## src/rtl/alu_issue_queue.sv

```systemverilog
// alu_issue_queue: in-order circular FIFO of decoded ALU1 operations.
// Dispatch pushes {insn, inp1, inp2, dst} with load. Issue/select pops the
// oldest entry with issue. The head entry is presented combinationally from
// registered state. No load/issue input reaches any output combinationally.
module alu_issue_queue #(
   parameter int NUM_ENTRIES = 4,
   parameter int ENTRY_WIDTH = 2
) (
   input  logic       clk,
   input  logic       reset,
   input  logic       load,
   input  logic       issue,
   input  logic [3:0] insn,
   input  logic [4:0] inp1,
   input  logic [4:0] inp2,
   input  logic [4:0] dst,
   output logic       issue_ready,
   output logic       is_full,
   output logic [3:0] insn_out,
   output logic [4:0] inp1_out,
   output logic [4:0] inp2_out,
   output logic [4:0] dst_out
);

   // Handshake semantics:
   //   push side: an entry is taken on a rising edge when load=1 and either
   //     is_full=0 or issue=1 (a pop frees the head slot in the same cycle).
   //     A load while full without issue is dropped and leaves all state unchanged.
   //   pop side: the head entry is consumed on a rising edge when issue=1 and
   //     issue_ready=1. An issue while empty is ignored. While issue_ready=1 the
   //     head outputs hold the oldest entry. Otherwise they read as zero.

   localparam int DATA_W = 19;  // {insn[3:0], inp1[4:0], inp2[4:0], dst[4:0]}
   localparam logic [ENTRY_WIDTH:0] FULL_COUNT = (ENTRY_WIDTH + 1)'(NUM_ENTRIES);

   logic [DATA_W-1:0]      slots [NUM_ENTRIES];
   logic [ENTRY_WIDTH-1:0] head;
   logic [ENTRY_WIDTH-1:0] tail;
   logic [ENTRY_WIDTH:0]   count;
   logic [ENTRY_WIDTH:0]   count_next;
   logic                   push;
   logic                   pop;
   logic [DATA_W-1:0]      entry_in;
   logic [DATA_W-1:0]      head_word;

   assign issue_ready = (count != '0);
   assign is_full     = (count == FULL_COUNT);

   // When full, a simultaneous pop lets the push write the slot being vacated.
   // The head value leaves via the outputs before the edge overwrites it.
   assign push = load && (!is_full || issue);
   assign pop  = issue && issue_ready;

   assign entry_in = {insn, inp1, inp2, dst};

   // Occupancy update: count + push - pop
   always_comb begin
      count_next = count;
      case ({push, pop})
         2'b10:   count_next = count + (ENTRY_WIDTH + 1)'(1);
         2'b01:   count_next = count - (ENTRY_WIDTH + 1)'(1);
         default: count_next = count;
      endcase
   end

   // Storage, pointers and count. Reset discards every queued entry.
   always_ff @(posedge clk or negedge reset) begin
      if (!reset) begin
         head  <= '0;
         tail  <= '0;
         count <= '0;
         for (int i = 0; i < NUM_ENTRIES; i++) begin
            slots[i] <= '0;
         end
      end else begin
         if (push) begin
            slots[tail] <= entry_in;
            tail        <= tail + ENTRY_WIDTH'(1);
         end
         if (pop) begin
            head <= head + ENTRY_WIDTH'(1);
         end
         count <= count_next;
      end
   end

   // Head presentation. All zero when the queue is empty.
   always_comb begin
      head_word = '0;
      if (issue_ready) begin
         head_word = slots[head];
      end
   end

   assign insn_out = head_word[18:15];
   assign inp1_out = head_word[14:10];
   assign inp2_out = head_word[9:5];
   assign dst_out  = head_word[4:0];

endmodule

```

## config.mk

```make
export PLATFORM = ihp-sg13g2
export DESIGN_NAME = alu_issue_queue
export DESIGN_NICKNAME = d
export VERILOG_FILES = /design/src/rtl/alu_issue_queue.sv
export SDC_FILE = /design/constraint.sdc
export NUM_CORES = 1
export LEC_CHECK = 0
export BUFFER_PORTS_ARGS = -buffer_cell sg13g2_buf_2
export CORE_ASPECT_RATIO = 2
export CORE_MARGIN = 20
export CORE_UTILIZATION = 45
export CTS_CLUSTER_SIZE = 7
export DETAILED_ROUTE_END_ITERATION = 12
export PLACE_DENSITY = 0.68
export SYNTH_ARGS = -nofsm -noshare
export SYNTH_HDL_FRONTEND = slang
export SYNTH_SLANG_ARGS = --single-unit
export TNS_END_PERCENT = 50
```

## constraint.sdc

```tcl
create_clock -name clk -period 1.1 [get_ports clk]
set_clock_uncertainty 0.1 [all_clocks]
set_input_delay 0.11 -clock clk [delete_from_list [all_inputs] [get_ports clk]]
set_output_delay 0.11 -clock clk [all_outputs]
set_load 0.005 [all_outputs]
```

==> results of run 1 <==
final cells by class:
type / count / area (um2)
Clock buffer: 17 / 749.3
Clock inverter: 13 / 70.76
Fill cell: 711 / 5931
Inverter: 4 / 34.47
Multi-Input combinational cell: 151 / 2720
Sequential cell: 83 / 4073
Timing Repair Buffer: 130 / 1778
synthesized netlist by cell type:
library cell,instances
buf_8,5
a22oi_1,1
xor2_1,3
mux4_1,19
and4_1,2
and3_1,1
a21oi_1,2
or4_1,1
buf_1,4
nand2_2,1
nor2_1,5
nor2_2,1
nand2b_1,1
dfrbpq_1,83
nor3_1,3
a21oi_2,1
inv_1,4
mux2_1,67
nand3_1,1
o21ai_1,3
xnor2_1,2
buf_16,3
nor2b_2,2
buf_2,2
nor2b_1,21
buf_4,2
mux2_2,9
nand2_1,4
and2_1,1
worst min-delay path: stages:
cell     delay [ns]
buf_2          0.07
nor2b_1        0.07
a21oi_1        0.08
nor3_1         0.03
sequential cells by signal (all words and copies together), names as in the netlist:
signal and count:
count 3, tail 2, slots 76, head 2
how the worst max path moves through the flow:
stage / slack, ns / start / to
floorplan: 0.04 / count[0]$_DFFE_PN0P_ / slots[24]$_DFFE_PN0P_
global placement: 0.01 / tail[0]$_DFFE_PN0P_ / slots[59]$_DFFE_PN0P_
detailed placement: -0.01 / count[0]$_DFFE_PN0P_ / slots[64]$_DFFE_PN0P_
CTS: -0.18 / head[0]$_DFFE_PN0P_ / inp2_out[4]
global route: -0.22 / head[0]$_DFFE_PN0P_ / inp1_out[3]
finish: -0.16 / head[0]$_DFFE_PN0P_ / insn_out[3]
power by group:
part | internal (mW) | switching, mW
logic | 3.56 | 1.61
clock network | 2.21 | 0.981
registers | 6.18 | 0.543
placed cells by master (no fill, tap or decap), drive strengths merged:
cell type / count
dlygate4sd3: 22
and3: 1
inv: 17
nand2: 5
a22oi: 1
or4: 1
nand3: 1
and2: 1
and4: 2
xnor2: 2
o21ai: 3
buf: 125
nor2b: 23
xor2: 3
nor3: 3
mux4: 19
mux2: 76
dfrbpq: 83
nand2b: 1
a21oi: 3
nor2: 6
layer usage:
layer   vias up  global-route usage  share of wire
Metal5        -                   0              0
Metal3       27             0.08865           0.40
Metal4        0                   0          0.027
Metal2     1132              0.1705           0.58
Metal1     1284                   -              -
timing repair:
action | in CTS | in global routing
setup endpoints to repair | 48 | 55
gates resized for setup | 25 | 24
setup buffers | 7 | 11
hold buffers | 22 | 0
pin swaps | 3 | 4
hold endpoints to repair | 79 | 0
logic make-up after synthesis:
group | count (synthesis)
multiplexers | 95
flip-flops | 83
AND/OR/NAND/NOR | 44
buffers and inverters | 20
AO/OA/AOI/OAI | 7
XOR/XNOR | 5
per-stage QoR:
| step | worst slack (ns) | std cells | cell area (um2) | setup TNS [ns] |
|---|---|---|---|---|
| 6_report | -0.1609 | 398 | 9426 | -2.765 |
| 5_1_grt | -0.2201 | 398 | 9426 | -5.852 |
| 4_1_cts | -0.1780 | 387 | 9130 | -3.115 |
| 3_5_place_dp | -0.01391 | 328 | 7738 | -0.1102 |
| 3_3_place_gp | 0.01488 | 328 | 7738 | 0 |
| 2_1_floorplan | 0.03536 | 254 | 7094 | 0 |
==> summary.txt, run 1 <==
Run status
  • Failing checks: max-fanout violations, negative setup slack
  • Status: finished with violations

Logic synthesis
  • Compound-Gate Fraction of Synth Area: 0.009969
  • Synthesized Nets: 277
  • Yosys top cell area share: 0.5731
  • Yosys reg bits: 83
  • Cells after synthesis: ~250
  • Xor/xnor share of the synthesized area: 0.01023
  • Mux contribution to synthesized area: 0.2987
  • Synth cell types: 29
  • Syn Area/Cell: 27.93 um2
  • Largest family of logic cells by synthesized area: multiplexers
  • Ys Warns: 1
  • Synth top area cells: dfrbpq_1, mux2_1, mux4_1, nor2b_1, mux2_2
  • Post-synthesis simple-gate area fraction: 0.05831
  • Area leader, netlist: dfrbpq_1
  • Sequential-to-total area share from yosys stat: 0.5731
  • Post-Syn Area: 0.007094 mm2

STA
  • Final Hold Viols: 0
  • Final setup viols: 52
  • RSZ-0062 raised after global routing: yes
  • Slew @ Worst Pin: 0.1685 ns
  • Pins over their fanout limit: 1
  • Max frequency: a little under 800 MHz
  • Max Slew Vio Count: 0
  • Crit share post-route: 1.146
  • WHS: ~0.013 ns
  • Rel. slew slack: 0.9328
  • PnR worst setup slack: -0.1609 ns
  • Period minus WS final: 1.261 ns

Detailed routing
  • Wire length on Metal3: 4902 um
  • Post-route ant nets: 0
  • DRC viols: 0
  • Drt pass-1 iters: 5
  • WL final: 12340 um
  • Metal4 routed WL: about 330 um
  • Metal2 wire length: 7110 um
  • DR WL/cell: 31.01 um
  • DR vias/cell: 6.138
  • Vias: 2443
  • DRT iter0 DRCs: a little under 90

Clocking
  • CTS tree: built
  • Worst-path clk slew: around 0.030 ns
  • Cts bufs inserted: 17
  • Root Buffer: buf_8
  • Clk sinks: 83
  • H-tree depth: 4
  • Worst skew pair latency: about 0.29 ns
  • CTS max path bufs: 2

Placement
  • Port bufs: 43
  • Gpl congestion: a little under 0.5
  • Final HPWL DP: 9043 um

GRT
  • Initial antenna violation count: 0
  • First-pass GRT wire length: 19010 um
  • Overflow after GRT: 0
  • Vias in the first global route: 2690
  • Maximum number of pins on one net before global-route repair: 17
  • Global Route Usage Sum: 0.06286

Job
  • Max Cap Viol: 0

Floorplanning
  • Core area: 0.01536 mm2
  • Tapcells: 0
  • Initial Util: 0.4620
  • Rows: 46
  • DIE AREA: 0.02802 mm2
  • Die width: 128.8 um
  • Die Y: approximately 220 um
  • IO Count: 44

Critical path
  • Crit end category: output pin
  • Startpoint Class: register
  • Reg2Reg Depth: 7
  • Crit path max fanout: 6
  • Most common cell on crit path: buf_8
  • Crit path buf inv count: 3
  • Critical-path cell list: buf_8 -> buf_8 -> mux4_1 -> nor2b_2 -> buf_2
  • CP delay by family, top: buffers and inverters
  • Reg-to-reg setup timing slack: -0.02 ns
  • Crit path required time: 0.89 ns
  • Data arrival, critical path: 1.05 ns
  • RR Endpoint: slots[39]$_DFFE_PN0P_
  • Slowest Stage Delay on Critical Path: 0.23 ns
  • RR Startpoint: count[1]$_DFFE_PN0P_
  • Critical path depth in cells: 5
  • Worst Setup Path Type: reg -> out
  • Slowest CP cell: mux4_1

Power and ir drop
  • Leak Pwr: 465.9 nW
  • Total power: 15.09 mW
  • PwrDens: approximately 1600 mW/mm2
  • Worst VDD drop: 7999 uV

Layout
  • Layout area overhead: 32.86%
  • Post-layout util: 0.6138
  • Share of layout cells above drive strength 1: 0.3417
  • Antenna diodes: 0
  • Nets: 410

Worst hold path
  • WHS Path Cells: 4
  • Hold_sp: issue
  • Hold Crit Endpoint: count[2]$_DFFE_PN0P_
  • Worst hold path class: in -> reg
Power figures use the tool's default switching activity.
==> run 2: changes to the inputs <==
CTS_BUF_LIST = sg13g2_buf_16   (was not set)
clock period = 1.12 ns   (was 1.1 ns; I/O delays follow)
==> summary.txt, run 2 (synthesis gave the netlist of run 1 again) <==
Power and ir drop
  • Worst VDD drop: 18280 uV (was 7999 uV)
  • Leak Pwr: 487.9 nW (was 465.9 nW)
  • PwrDens: 1612 mW/mm2 (was 1601 mW/mm2)

Detailed routing
  • DRT iter0 DRCs: 99 (was 87)
  • Drt pass-1 iters: 4 (was 5)
  • Post-route ant nets: 0 (unchanged)
  • DR WL/cell: 33.23 um (was 31.01 um)
  • Vias: 2389 (was 2443)
  • DRC viols: 0 (unchanged)
  • DR vias/cell: 6.422 (was 6.138)
  • WL final: 12360 um (was 12340 um)

Placement
  • Gpl congestion: 0.4897 (was 0.4858)
  • DP Area: 0.007711 mm2 (was 0.007738 mm2)
  • Placed Cells: 325 (was 328)
  • Port bufs: 43 (unchanged)
  • Final HPWL DP: 9196 um (was 9043 um)

Layout
  • Leading cell types in the layout, fill and taps excluded: dfrbpq_1, mux2_1, buf_2, mux4_1 (was dfrbpq_1, mux2_1, buf_2, buf_16, dlygate4sd3_1)
  • Post-layout util: 0.5809 (was 0.6138)
  • Antenna diodes: 0 (unchanged)
  • Most flop-heavy register: slots (unchanged)
  • Share of layout cells above drive strength 1: 0.3145 (was 0.3417)
  • Finished Cell Area: 0.008921 mm2 (was 0.009426 mm2)
  • Commonest non-fill, non-tap cell in the layout: dfrbpq_1 (unchanged)
  • Regs by FF count: slots (76), count (3) (unchanged)
  • Non-Filler Instances: 372 (was 398)
  • Layout area overhead: 25.75% (was 32.86%)
  • Nets: 384 (was 410)
  • Max reg flops: 76 (unchanged)

Clocking
  • CTS max path bufs: 2 (unchanged)
  • Root Buffer: buf_16 (was buf_8)
  • Clk sinks: 83 (unchanged)
  • Worst-path clk slew: 0.02 ns (was 0.03 ns)
  • Worst skew pair latency: 0.21 ns (was 0.29 ns)
  • H-tree depth: 4 (unchanged)
  • Cts bufs inserted: 17 (unchanged)
  • CTS tree: built (unchanged)

STA
  • Rel. slew slack: 0.9087 (was 0.9328)
  • Crit share post-route: 1.058
  • RSZ-0062 raised after global routing: yes (unchanged)
  • PnR worst setup slack: -0.06488 ns (was -0.1609 ns)
  • Final setup viols: 19 (was 52)
  • Slew @ Worst Pin: 0.2289 ns (was 0.1685 ns)
  • Period minus WS final: roughly 1.2 ns
  • Final Hold Viols: 0 (unchanged)
  • Max frequency: 844.0 MHz
  • Max Slew Vio Count: 0 (unchanged)
  • Pins over their fanout limit: 1 (unchanged)

Critical path
  • CP delay by family, top: flip-flops (was buffers and inverters)
  • Crit path required time: 0.91 ns (was 0.89 ns)
  • Slowest CP cell: dfrbpq_2 (was mux4_1)
  • Crit path buf inv count: 2 (was 3)
  • Crit end category: output pin (unchanged)
  • Startpoint Class: register (unchanged)
  • Crit path max fanout: 4 (was 6)
  • Data arrival, critical path: 0.97 ns (was 1.05 ns)
  • Worst Setup Path Type: reg -> out (unchanged)
  • Slowest Stage Delay on Critical Path: 0.23 ns (about the same)
  • Critical-path cell list: buf_4 -> mux4_1 -> nor2b_1 -> buf_2 (was buf_8 -> buf_8 -> mux4_1 -> nor2b_2 -> buf_2)

GRT
  • Most Used Layer, Global Route: Metal2 (unchanged)
  • Routing usage on Metal3: 0.09164 (was 0.08865)
  • First-pass GRT wire length: 19190 um (was 19010 um)
  • Overflow after GRT: 0 (unchanged)
  • Global Route Usage Sum: 0.06344 (was 0.06286)
  • Initial antenna violation count: 0 (unchanged)
  • Metal4 Usage GRT: 0 (unchanged)
  • Metal2 usage: 0.1694 (was 0.1705)
  • Vias in the first global route: 2615 (was 2690)
  • Maximum number of pins on one net before global-route repair: 17 (unchanged)

Floorplanning
  • Core area: 0.01536 mm2 (unchanged)
  • Rows: 46 (unchanged)
  • Initial Util: 0.4620 (unchanged)
  • Die width: 128.8 um (unchanged)
  • Die Y: 217.6 um (unchanged)
  • Tapcells: 0 (unchanged)
  • IO Count: 44 (unchanged)
  • DIE AREA: 0.02802 mm2 (unchanged)

Run status
  • Failing checks: max-fanout violations, negative setup slack (unchanged)
  • Status: finished with violations (unchanged)

Worst hold path
  • Worst hold path class: in -> reg (unchanged)

Job
  • Max Cap Viol: 0 (unchanged)
==> run 2: cell type report <==
class | count | area, um2
clock inverter | 13 | 70.76
inverter | 4 | 27.22
timing repair buffer | 104 | 1286
clock buffer | 17 | 771.1
sequential | 83 | 4072
multi-input combinational | 151 | 2694
fill | 745 | 6436
==> run 2: power breakdown <==
| group | internal (mW) | switching, mW |
|---|---|---|
| registers | 6.07 | 0.564 |
| logic | 3.08 | 1.48 |
| clock network | 2.22 | 0.958 |
| total | 11.4 | 3.01 |
==> run 2: path summary, 6_finish.rpt <==
kind                            slack [ns]             startpoint  cells after the start                     to
worst max register to register        0.03    tail[0]$_DFFE_PN0P_                      5   slots[5]$_DFFE_PN0P_
min in group asynchronous             0.07                  reset                      1  slots[27]$_DFFE_PN0P_
worst min register to register        0.21  slots[70]$_DFFE_PN0P_                      1  slots[70]$_DFFE_PN0P_
worst min-delay path                  0.02                insn[1]                      2  slots[54]$_DFFE_PN0P_
worst max-delay path                 -0.06    head[0]$_DFFE_PN0P_                      4            insn_out[0]
max in group asynchronous             0.37                  reset                      4  slots[12]$_DFFE_PN0P_
==> run 2: per-stage QoR <==
stage | total power [mW] | setup TNS (ns) | setup slack, ns | hold WS [ns]
detailed placement | 10.94 | 0 | 0.01339 | 0.1977
global placement | 10.82 | 0 | 0.01935 | 0.1972
CTS | 14.30 | -1.503 | -0.09720 | 0.00003075
floorplan | 9.525 | 0 | 0.05536 | 0.1090
global route | 15.03 | -2.129 | -0.1300 | 0.002559
finish | 14.38 | -0.8677 | -0.06488 | 0.01874
==> run 2: worst register-to-register path, delay by kind of cell, from the launching register on <==
family                 cells  stage delay, ns
flip-flops                 1            0.21
AND/OR/NAND/NOR            2            0.23
buffers and inverters      1            0.17
multiplexers               1            0.21
AO/OA/AOI/OAI              1            0.08
==> run 2: what timing repair did <==
action / 4_1_cts / 5_1_grt
endpoints found under the setup margin: 23 / 83
hold buffers: 2 / 8
endpoints found under the hold margin: 2 / 11
resized for setup: 11 / 15
pin swaps: 1 / 3
setup buffers: 3 / 4
==> run 2: metal layers <==
metal	wire, um	vias to the layer above
Metal5	5	-
Metal4	173	2
Metal3	4921	25
Metal2	7261	1123
Metal1	-	1239
